**config.mk**
```make
export PLATFORM = asap7
export DESIGN_NAME = io_bus_arbiter
export DESIGN_NICKNAME = d
export VERILOG_FILES = /design/src/rtl/io_bus_arbiter.sv
export SDC_FILE = /design/constraint.sdc
export NUM_CORES = 1
export LEC_CHECK = 0
export ABC_CLOCK_PERIOD_IN_PS = 240
export BUFFER_PORTS_ARGS = -buffer_cell BUFx4_ASAP7_75t_R
export CAP_MARGIN = 40
export CORE_MARGIN = 2.5
export CORE_UTILIZATION = 48
export CORNER = TC
export CTS_BUF_LIST = BUFx8_ASAP7_75t_R
export DETAILED_ROUTE_END_ITERATION = 10
export GPL_TIMING_DRIVEN = 0
export MAX_ROUTING_LAYER = M5
export PLACE_DENSITY_LB_ADDON = 0.15
export SLEW_MARGIN = 20
export SYNTH_ARGS = -nofsm -noshare
export SYNTH_HDL_FRONTEND = slang
export SYNTH_SLANG_ARGS = --single-unit
```
**constraint.sdc**
```tcl
# times in ps, capacitances in fF
create_clock -name clk -period 240 [get_ports clk]
set_input_delay 12 -clock clk [delete_from_list [all_inputs] [get_ports clk]]
set_output_delay 12 -clock clk [all_outputs]
set_load 5 [all_outputs]
```
**src/rtl/io_bus_arbiter.sv**
```systemverilog
`default_nettype none
// ============================================================================
// Module  : io_bus_arbiter
// Purpose : Round-robin arbiter sharing the I/O port register bus between
//           the CPU (master 0) and the peripheral sequencer (master 1).
// Revision: 1.0  initial release
// ============================================================================
module io_bus_arbiter #(
    parameter logic [3:0] M1_WR_MASK = 4'b1000
) (
    input  logic       clk,
    input  logic       rst,

    input  logic       m0_req,
    input  logic       m0_we,
    input  logic [1:0] m0_adrs,
    input  logic [7:0] m0_wdata,
    output logic       m0_ack,
    output logic [7:0] m0_rdata,

    input  logic       m1_req,
    input  logic       m1_we,
    input  logic [1:0] m1_adrs,
    input  logic [7:0] m1_wdata,
    output logic       m1_ack,
    output logic [7:0] m1_rdata,
    output logic       m1_err,

    output logic [1:0] io_adrs,
    output logic [7:0] io_din,
    input  logic [7:0] io_dout,
    output logic       io_rd,
    output logic       io_wr,
    output logic       busy
);

    typedef enum logic [1:0] {
        IDLE   = 2'd0,
        ACCESS = 2'd1,
        DONE   = 2'd2
    } state_t;

    state_t     r_state;
    state_t     w_next;
    logic       r_last;
    logic       r_id;
    logic       r_we;
    logic       r_err;

    logic       w_grant;
    logic       w_gid;
    logic       w_we;
    logic [1:0] w_adrs;
    logic [7:0] w_wdata;
    logic       w_blocked;

    // In DONE only the other master may be granted; the just-acked master's
    // req is still high from the old transaction and must not be re-served.
    always_comb begin
        w_next  = r_state;
        w_grant = 1'b0;
        w_gid   = 1'b0;
        case (r_state)
            IDLE: begin
                if (m0_req || m1_req) begin
                    w_grant = 1'b1;
                    w_gid   = (m0_req && m1_req) ? ~r_last : m1_req;
                    w_next  = ACCESS;
                end
            end
            ACCESS: begin
                w_next = DONE;
            end
            DONE: begin
                if (r_id ? m0_req : m1_req) begin
                    w_grant = 1'b1;
                    w_gid   = ~r_id;
                    w_next  = ACCESS;
                end else begin
                    w_next = IDLE;
                end
            end
            default: begin
                w_next = IDLE;
            end
        endcase
    end

    assign w_we      = w_gid ? m1_we    : m0_we;
    assign w_adrs    = w_gid ? m1_adrs  : m0_adrs;
    assign w_wdata   = w_gid ? m1_wdata : m0_wdata;
    assign w_blocked = w_gid & w_we & ~M1_WR_MASK[w_adrs];

    always_ff @(posedge clk or negedge rst) begin
        if (!rst) begin
            r_state <= IDLE;
        end else begin
            r_state <= w_next;
        end
    end

    // Strobes are set on the edge that enters ACCESS so the bus sees them
    // registered for exactly that one cycle.
    always_ff @(posedge clk or negedge rst) begin
        if (!rst) begin
            r_last   <= 1'b1;
            r_id     <= 1'b0;
            r_we     <= 1'b0;
            r_err    <= 1'b0;
            io_adrs  <= 2'd0;
            io_din   <= 8'd0;
            io_rd    <= 1'b0;
            io_wr    <= 1'b0;
            m0_ack   <= 1'b0;
            m1_ack   <= 1'b0;
            m1_err   <= 1'b0;
            m0_rdata <= 8'd0;
            m1_rdata <= 8'd0;
        end else begin
            io_rd  <= 1'b0;
            io_wr  <= 1'b0;
            m0_ack <= 1'b0;
            m1_ack <= 1'b0;
            m1_err <= 1'b0;
            if (w_grant) begin
                r_last  <= w_gid;
                r_id    <= w_gid;
                r_we    <= w_we;
                r_err   <= w_blocked;
                io_adrs <= w_adrs;
                io_din  <= w_wdata;
                io_rd   <= ~w_we;
                io_wr   <= w_we & ~w_blocked;
            end
            if (r_state == ACCESS) begin
                m0_ack <= ~r_id;
                m1_ack <= r_id;
                m1_err <= r_id & r_err;
                if (!r_we) begin
                    if (r_id) begin
                        m1_rdata <= io_dout;
                    end else begin
                        m0_rdata <= io_dout;
                    end
                end
            end
        end
    end

    assign busy = (r_state != IDLE);

endmodule
`default_nettype wire

```
==> results.tsv, run 1 <==
metric	value	unit
status	finished, violations left	
violations	setup timing	
stdcell_count	359	
mostFrequentLayoutCells	BUFx4 (65), INVx1 (40), DFFASRHQNx1 (37), TIEHIx1 (37), NAND2x1 (30)	
final_common_cell	BUFx4	
drive_gt1_frac	0.453	
netlist_area	26.2	um^2
peakVddDrop	0.00642	V
fin_setup_tns	-30.8	ps
power.total	0.00119	W
rsz0062_at_grt	yes	
finClkSkew	1.86	ps
fp.dieW	12.4	um
hold_path.class	input port to flop	
cts.clk_slew.worst_paths	14	ps
ys_warn_count	1	
rows	26	
vias_per_cell	5.54	
max_stage_delay	65	ps
post-route-min-period	244	ps
synth_top_area_frac	0.535	
maxSlewViolCount	0	
crit_arrival	285	ps
r2r_slack	-4	ps
grt_pass1_wl	982	um
fin_crit_sh	1.02	
setup_viol	9	
cts_buffers	5	
cts_root_buffer	BUFx8	
first_global_vias	1903	
cts_tree	built	
detail-route-antenna-nets	0	
totalWireLength	628	um
overflow	0	
yosysTopAreaCell	DFFASRHQNx1	
grt_use_total	0.0653	
vias	1990	
critPathSlowestCell	DFFASRHQNx1	
coreArea	51.6	um^2
setup_ws	-4.27	ps
gp_congestion	0.594	
whs	4.33	ps
port_buffers	65	
drt_iter0_markers	39	
final_hold_viol_count	0	
worstMarginPinSlew	157	ps
synth.distinct_cells	19	
clock_sinks	37	
worst_setup_path_end_kind	flop	
netlist_instances	184	
insertion_delay	47	ps
worst-path-max-fanout	10	
critical_path.cell_chain	BUFx6f -> OA211x2 -> BUFx6f -> OA211x2 -> AO21x1 -> OA21x2	
io_pins	66	
n_antenna_cell	0	
first_pass_iters	2	
crit_path_start_kind	flop	
leakage	28.1	nW
dp_hpwl	503	um
dp.cells	337	
cts.path.max_buffers	2	
slew_headroom	0.508	
cap_viol_max_count	0	
start_util	0.508	
yosys-top-cells-area	DFFASRHQNx1 (54%), OA21x2 (11%), NAND2x1 (10%), INVx1 (6.5%), OA211x2 (5.3%)	
routedWlPerCell	1.75	um
cts_max_level	2	
drc	0	
syn_avg_cell_area	0.142	um^2
nets	341	
grt_max_degree	37	
required	281	ps
synth-seq-area-share	0.535	
powerDensity	30900	nW/um^2
max_clock_freq	4.09	GHz
area_delta_synth_final	46.5	%
dieArea	154	um^2
fp.dieH	12.4	um
crit_type	flop to flop	
ys_seq_elements	37	
==> per-stage QoR <==
stage | utilization | worst slack (ps) | area [um^2]
finish | 0.745 | -4.27 | 38.4
global route | 0.745 | -11.2 | 38.4
CTS | 0.744 | -3.03 | 38.3
detailed placement | 0.697 | -10.2 | 35.9
global placement | 0.697 | -12.0 | 35.9
floorplan | - | 4.69 | 27.8
==> sequential cells by signal, indices dropped and copies added (netlist names) <==
name	cells
r_id	1
io_rd	1
m1_rdata	8
m1_ack	1
r_we	1
io_din	8
r_state	2
io_adrs	2
io_wr	1
r_err	1
m1_err	1
r_last	1
m0_ack	1
m0_rdata	8
==> critical path, delay by kind of cell (launching register included) <==
| kind | cells | cell delay, ps |
|---|---|---|
| flops | 1 | 65 |
| buf+inv | 2 | 51 |
| compound gates | 4 | 121 |
==> cell families after synthesis <==
logic type / share of synthesized area
other: 0.00167
AND/OR/NAND/NOR: 0.125
flip-flops: 0.535
buffers and inverters: 0.105
AO/OA/AOI/OAI: 0.234
==> what timing repair did <==
action / 4_1_cts / 5_1_grt
hold buffers: 14 / 0
resized for setup: 8 / 2
setup buffers: 2 / 0
endpoints found under the setup margin: 14 / 13
hold endpoints to repair: 55 / 0
cloned: 1 / 0
==> layout make-up <==
class                   instances  area [um^2]
clock inverters                 1       0.0437
plain buffers                  10         1.14
fillers                       297         13.2
clock buffers                   6         1.05
well taps                      52         1.52
multi-input cells              95         9.40
inverters                      39         1.71
tie cells                      37         1.62
repair buffers                 82         7.90
flip-flops and latches         37         14.0
==> cell usage after synthesis <==
cell type and number:
INVx1 39, DFFASRHQNx1 37, NAND2x1 30, OA21x2 27, OA211x2 12, AO21x1 11
BUFx3 6, BUFx2 5, OAI21x1 3, AND2x2 2, AND3x1 2, AO32x1 2
OR4x1 2, AO221x1 1, AOI211x1 1, AOI21x1 1, BUFx6f 1, NOR2x1 1
TIEHIx1 1
==> power breakdown <==
part / switching (W) / internal [W]
registers: 0.0000646 / 0.000316
clock network: 0.0000577 / 0.0000855
logic: 0.000340 / 0.000325
==> metal layers <==
| layer | wire length, um | global-route usage | up-vias | part of all wire |
|---|---|---|---|---|
| M1 | - | - | 790 | - |
| M2 | 220 | 0.101 | 1042 | 0.35 |
| M3 | 267 | 0.0906 | 130 | 0.43 |
| M4 | 102 | 0.0377 | 28 | 0.16 |
| M5 | 38 | 0.0184 | 0 | 0.061 |
| M6 | 0 | - | 0 | 0 |
| M7 | 0 | - | - | 0 |
==> worst paths after layout <==
path                            start          to  cells past startpoint
setup / recovery           r_state[1]  io_adrs[1]                      6
hold / removal             m1_adrs[1]       r_err                      3
setup reg to reg           r_state[1]  io_adrs[1]                      6
hold reg to reg                  r_we        r_we                      1
max in group asynchronous         rst   io_din[5]                      5
min in group asynchronous         rst      r_last                      4
Power figures use the tool's default switching activity.
==> run 2: changes to the inputs <==
Settings changed: CORE_UTILIZATION 48 to 30, MAX_ROUTING_LAYER M5 to not set.
==> results.tsv, run 2 (synthesis results as in run 1) <==
metric	value	unit	change
final_area	39.0	um^2	+1.7%
preCtsSetupSlack	-11.9	ps	-1.71 ps
port_buffers	65		unchanged
dp_hpwl	510	um	+1.4%
grt_max_degree	33		-11%
drive_gt1_frac	0.464		+0.0115
powerDensity	30900	nW/um^2	-0.14%
clock_sinks	37		unchanged
start_util	0.317		-0.192
mostFrequentLayoutCells	BUFx4 (65), INVx1 (37), DFFASRHQNx1 (37), TIEHIx1 (37), NAND2x1 (30)		
insertion_delay	47	ps	about the same
peakVddDrop	0.00666	V	+3.7%
area_delta_synth_final	48.9	%	
cts.path.max_buffers	2		unchanged
busiest_layer	M2		
crit_path_start_kind	flop		
status	finished, violations left		
dieArea	206	um^2	+34%
detail-route-antenna-nets	0		unchanged
crit_arrival	284	ps	about the same
violations	setup timing		
required	282	ps	about the same
vias	1982		-0.40%
final_hold_viol_count	0		unchanged
setup_ws	-2.45	ps	+1.82 ps
max_stage_delay	81	ps	+15 ps
slew_headroom	0.558		+0.0492
cpMostUsedCell	OA211x2		
use_m4	0.0326		-0.00507
coreArea	82.8	um^2	+61%
setup_viol	9		unchanged
use_m2	0.0795		-0.0214
reg_top3	io_din x8, m0_rdata x8, m1_rdata x8		
first_pass_iters	3		+1
gp_congestion	0.491		-17%
crit_type	flop to flop		
overflow	0		unchanged
leakage	28.4	nW	+1.0%
m3_usage	0.0652		-0.0254
finClkSkew	2.04	ps	+0.184 ps
dp.cells	351		+4.2%
post-route-min-period	242	ps	-1.82 ps
worstMarginPinSlew	142	ps	-15.7 ps
vias_per_cell	5.30		-4.4%
worst-path-buf-inv	1		-1
hold_path.class	input port to flop		
maxSlewViolCount	0		unchanged
path_delay_family	compound AO/OA/AOI/OAI gates		
totalWireLength	665	um	+5.9%
n_antenna_cell	0		unchanged
grt_use_total	0.0390		-0.0263
drc	0		unchanged
cap_viol_max_count	0		unchanged
fp.dieH	14.3	um	+16%
cts_tree	built		
fin_setup_tns	-12.5	ps	+18.3 ps
cts_max_level	2		unchanged
io_pins	66		unchanged
cts.clk_slew.worst_paths	14	ps	about the same
dpl-instance-area	36.3	um^2	+1.1%
max_clock_freq	4.12	GHz	+0.75%
cts_root_buffer	BUFx8		
routedWlPerCell	1.78	um	+1.6%
fp.dieW	14.3	um	+16%
fin_crit_sh	1.01		-0.00758
worst-path-max-fanout	10		unchanged
critical_path.cell_chain	OA211x2 -> BUFx6f -> OA211x2 -> AO21x1 -> OA21x2		
grt_pass1_wl	1030	um	+4.8%
final_common_cell	BUFx4		
rsz0062_at_grt	yes		
first_global_vias	1878		-1.3%
worst_setup_path_end_kind	flop		
drt_iter0_markers	39		unchanged
rows	33		+27%
nets	341		unchanged
cts_buffers	5		unchanged
stdcell_count	374		+4.2%
critPathSlowestCell	DFFASRHQNx1		
run 2: cell types whose count changed in the layout (fill, tap and decap cells not counted), sizes merged:
cell / before / now
BUF: 98 / 99
run 2: layout make-up:
class / count / area (um^2)
repair buffers: 82 / 7.95
fillers: 448 / 43.7
plain buffers: 10 / 1.11
tie cells: 37 / 1.62
multi-input cells: 95 / 9.40
inverters: 39 / 1.74
clock buffers: 7 / 1.22
clock inverters: 1 / 0.0583
flip-flops and latches: 37 / 14.0
well taps: 66 / 1.92
run 2: worst paths after layout:
path,slack [ps],to,startpoint,depth (start not counted)
hold / removal,5,r_err,m1_adrs[1],3
setup reg to reg,-2,io_din[4],r_id,5
hold reg to reg,59,r_we,r_we,1
max in group asynchronous,141,io_din[6],rst,5
min in group asynchronous,10,m0_ack,rst,4
setup / recovery,-2,io_din[4],r_id,5
run 2: tightest hold or removal path, delay by kind of cell:
family          cells  cell delay [ps]
compound gates      1               24
buf+inv             1               21
simple gates        1                8
run 2: per-stage QoR:
stage	hold slack, ps	power [W]	util
2_1_floorplan	-14.7	0.000834	-
3_3_place_gp	34.3	0.00103	0.439
3_5_place_dp	33.7	0.00103	0.439
4_1_cts	3.73	0.00121	0.470
5_1_grt	3.92	0.00126	0.472
6_report	4.57	0.00121	0.472
run 2: per-layer routing:
layer | share of wire | wire length, um | vias to the layer above
M3 | 0.40 | 268 | 110
M4 | 0.14 | 96 | 31
M6 | 0 | 0 | 0
M5 | 0.059 | 39 | 0
M2 | 0.39 | 261 | 1050
M7 | 0 | 0 | -
M1 | - | - | 791
run 2: report_power, final:
group	total [W]	switching, W	internal, W	leakage, nW
combinational	0.000664	0.000337	0.000327	20.0
sequential	0.000381	0.0000653	0.000316	6.64
clock	0.000161	0.0000619	0.0000996	1.72
total	0.00121	0.000464	0.000742	28.4
run 2: timing repair:
item | CTS | global route
hold endpoints to repair | 55 | 0
hold buffers | 14 | 0
setup endpoints to repair | 14 | 10
gates resized for setup | 8 | 5
gates cloned | 0 | 1
pin swaps | 1 | 1
setup buffers | 2 | 0
==> run 3: changes to the inputs <==
Settings changed: REMOVE_ABC_BUFFERS set to 1.
==> results.tsv, run 3 (synthesis results as in run 1) <==
metric	value	unit	change
fin_crit_sh	1.02		+0.00538
max_stage_delay	60	ps	-21 ps
clock_sinks	37		unchanged
leakage	29.3	nW	+3.2%
worst_setup_path_end_kind	flop		
n_antenna_cell	0		unchanged
maxSlewViolCount	0		unchanged
grt_pass1_wl	1090	um	+5.7%
worstMarginPinSlew	113	ps	-29.0 ps
first_pass_iters	2		-1
overflow	0		unchanged
cts_root_buffer	BUFx8		
crit_path_start_kind	flop		
slew_headroom	0.648		+0.0906
cts_max_level	2		unchanged
io_pins	66		unchanged
rows	33		unchanged
area_delta_synth_final	50.8	%	
peakVddDrop	0.00683	V	+2.6%
grt_use_total	0.0410		+0.00204
detail-route-antenna-nets	0		unchanged
gp_congestion	0.513		+4.5%
vias	2047		+3.3%
start_util	0.317		unchanged
power_frac_seq	0.318		+0.002
grt_max_degree	26		-21%
drc	0		unchanged
cts.path.max_buffers	2		unchanged
required	281	ps	about the same
rsz0062_at_grt	yes		
dieArea	206	um^2	unchanged
final_core_util	0.478		+0.00581
setup_ws	-3.74	ps	-1.29 ps
cts_tree	built		
power_frac_comb	0.573		+0.023
coreArea	82.8	um^2	unchanged
rr_endpoint	io_din[3]		
powerDensity	30500	nW/um^2	-1.2%
status	finished, violations left		
port_buffers	65		unchanged
vias_per_cell	5.40		+1.9%
finClkSkew	2.12	ps	+0.0762 ps
worstHoldStart	m1_adrs[1]		
r2r_slack	-4	ps	about the same
hold_path.class	input port to flop		
fin_setup_tns	-11.5	ps	+0.986 ps
crit_arrival	284	ps	about the same
r2r_cells	6		+1
netSwitchingFraction	0.391		+0.00662
nets	348		+2.1%
final_common_cell	BUFx4		
max_clock_freq	4.10	GHz	-0.53%
fp.dieW	14.3	um	unchanged
dp_hpwl	484	um	-5.2%
violations	setup timing		
fillCellCount	489		+9.2%
critical_path.cell_chain	BUFx6f -> OA211x2 -> BUFx6f -> OA211x2 -> AO21x1 -> OA21x2		
worstReg2RegStart	r_state[1]		
post-route-min-period	244	ps	+1.29 ps
clock_power_share	0.109		-0.025
cts_buffers	5		unchanged
drive_gt1_frac	0.476		+0.0118
mostFrequentLayoutCells	BUFx4 (65), INVx1 (39), DFFASRHQNx1 (37), TIEHIx1 (37), NAND2x1 (29)		
drt_iter0_markers	33		-15%
cap_viol_max_count	0		unchanged
routedWlPerCell	1.85	um	+4.2%
p_int	0.000735	W	-1.0%
critical_path.startpoint	r_state[1]		
fp.dieH	14.3	um	unchanged
critPathSlowestCell	DFFASRHQNx1		
reg_top3	io_din x8, m0_rdata x8, m1_rdata x8		
setup_viol	9		unchanged
cts.clk_slew.worst_paths	15	ps	about the same
crit_type	flop to flop		
first_global_vias	2022		+7.7%
power.net_switching	0.000472	W	+1.8%
crit_end	io_din[3]		
insertion_delay	47	ps	about the same
worst-path-max-fanout	7		-3
totalWireLength	702	um	+5.6%
final_hold_viol_count	0		unchanged
## run 3: changes by cell type in the layout (fill, tap and decap cells not counted), sizes merged
cell | before | now
BUF | 99 | 103
AO221 | 1 | 2
## run 3: repair_timing
action	in CTS	in global routing
cloned	1	0
setup endpoints to repair	33	20
pin swaps	4	8
setup buffers	17	2
endpoints found under the hold margin	55	0
hold buffers	14	0
resized for setup	4	0
## run 3: power groups by stage
stage               clock, W  sequential, W  combinational [W]
finish              0.000131       0.000383           0.000692
CTS                 0.000133       0.000386           0.000693
floorplan                  0       0.000387           0.000420
detailed placement         0       0.000397           0.000610
global route        0.000138       0.000390           0.000729
global placement           0       0.000396           0.000609
## run 3: layout make-up
type	instances	area, um^2	share of cell area
clock buffer	5	0.875	0.0221
inverter	39	1.71	0.0432
tie	37	1.62	0.0409
sequential	37	14.0	0.355
multi-input combinational	96	9.65	0.244
tap	66	1.92	0.0487
clock inverter	1	0.0583	0.00148
timing repair buffer	98	9.67	0.245
## run 3: per-layer routing
metal / part of all wire / global-route usage / routed length (um) / vias to the layer above
M2: 0.39 / 0.0829 / 271 / 1106
M4: 0.14 / 0.0326 / 98 / 26
M3: 0.43 / 0.0724 / 299 / 108
M5: 0.047 / 0.0150 / 33 / 0
M1: - / - / - / 807
M7: 0 / 0 / 0 / -
M6: 0 / 0 / 0 / 0
## run 3: worst max-delay path, delay by kind of cell (launching register included)
kind,cells,cell delay (ps)
buffers and inverters,2,50
AOI/OAI and AO/OA,4,125
DFF,1,60
## run 3: how the worst min path moves through the flow
stage            endpoint  slack [ps]  cells past startpoint
2_1_floorplan      r_last         -15                      0
3_3_place_gp   io_adrs[0]          33                      1
3_5_place_dp        io_wr          33                      1
4_1_cts             r_err           3                      3
5_1_grt             r_err           2                      3
6_report            r_err           4                      3
## run 3: through the flow
stage | instances | worst slack, ps | total power, W | cell area [um^2] | hold slack, ps
after floorplan | 208 | -48.5 | 0.000806 | 26.8 | -14.7
after global placement | 339 | -76.7 | 0.00101 | 35.3 | 33.2
after detailed placement | 339 | -79.6 | 0.00101 | 35.3 | 33.3
after CTS | 377 | -2.78 | 0.00121 | 39.3 | 3.37
after global routing | 379 | -10.8 | 0.00126 | 39.5 | 2.30
final | 379 | -3.74 | 0.00121 | 39.5 | 3.69
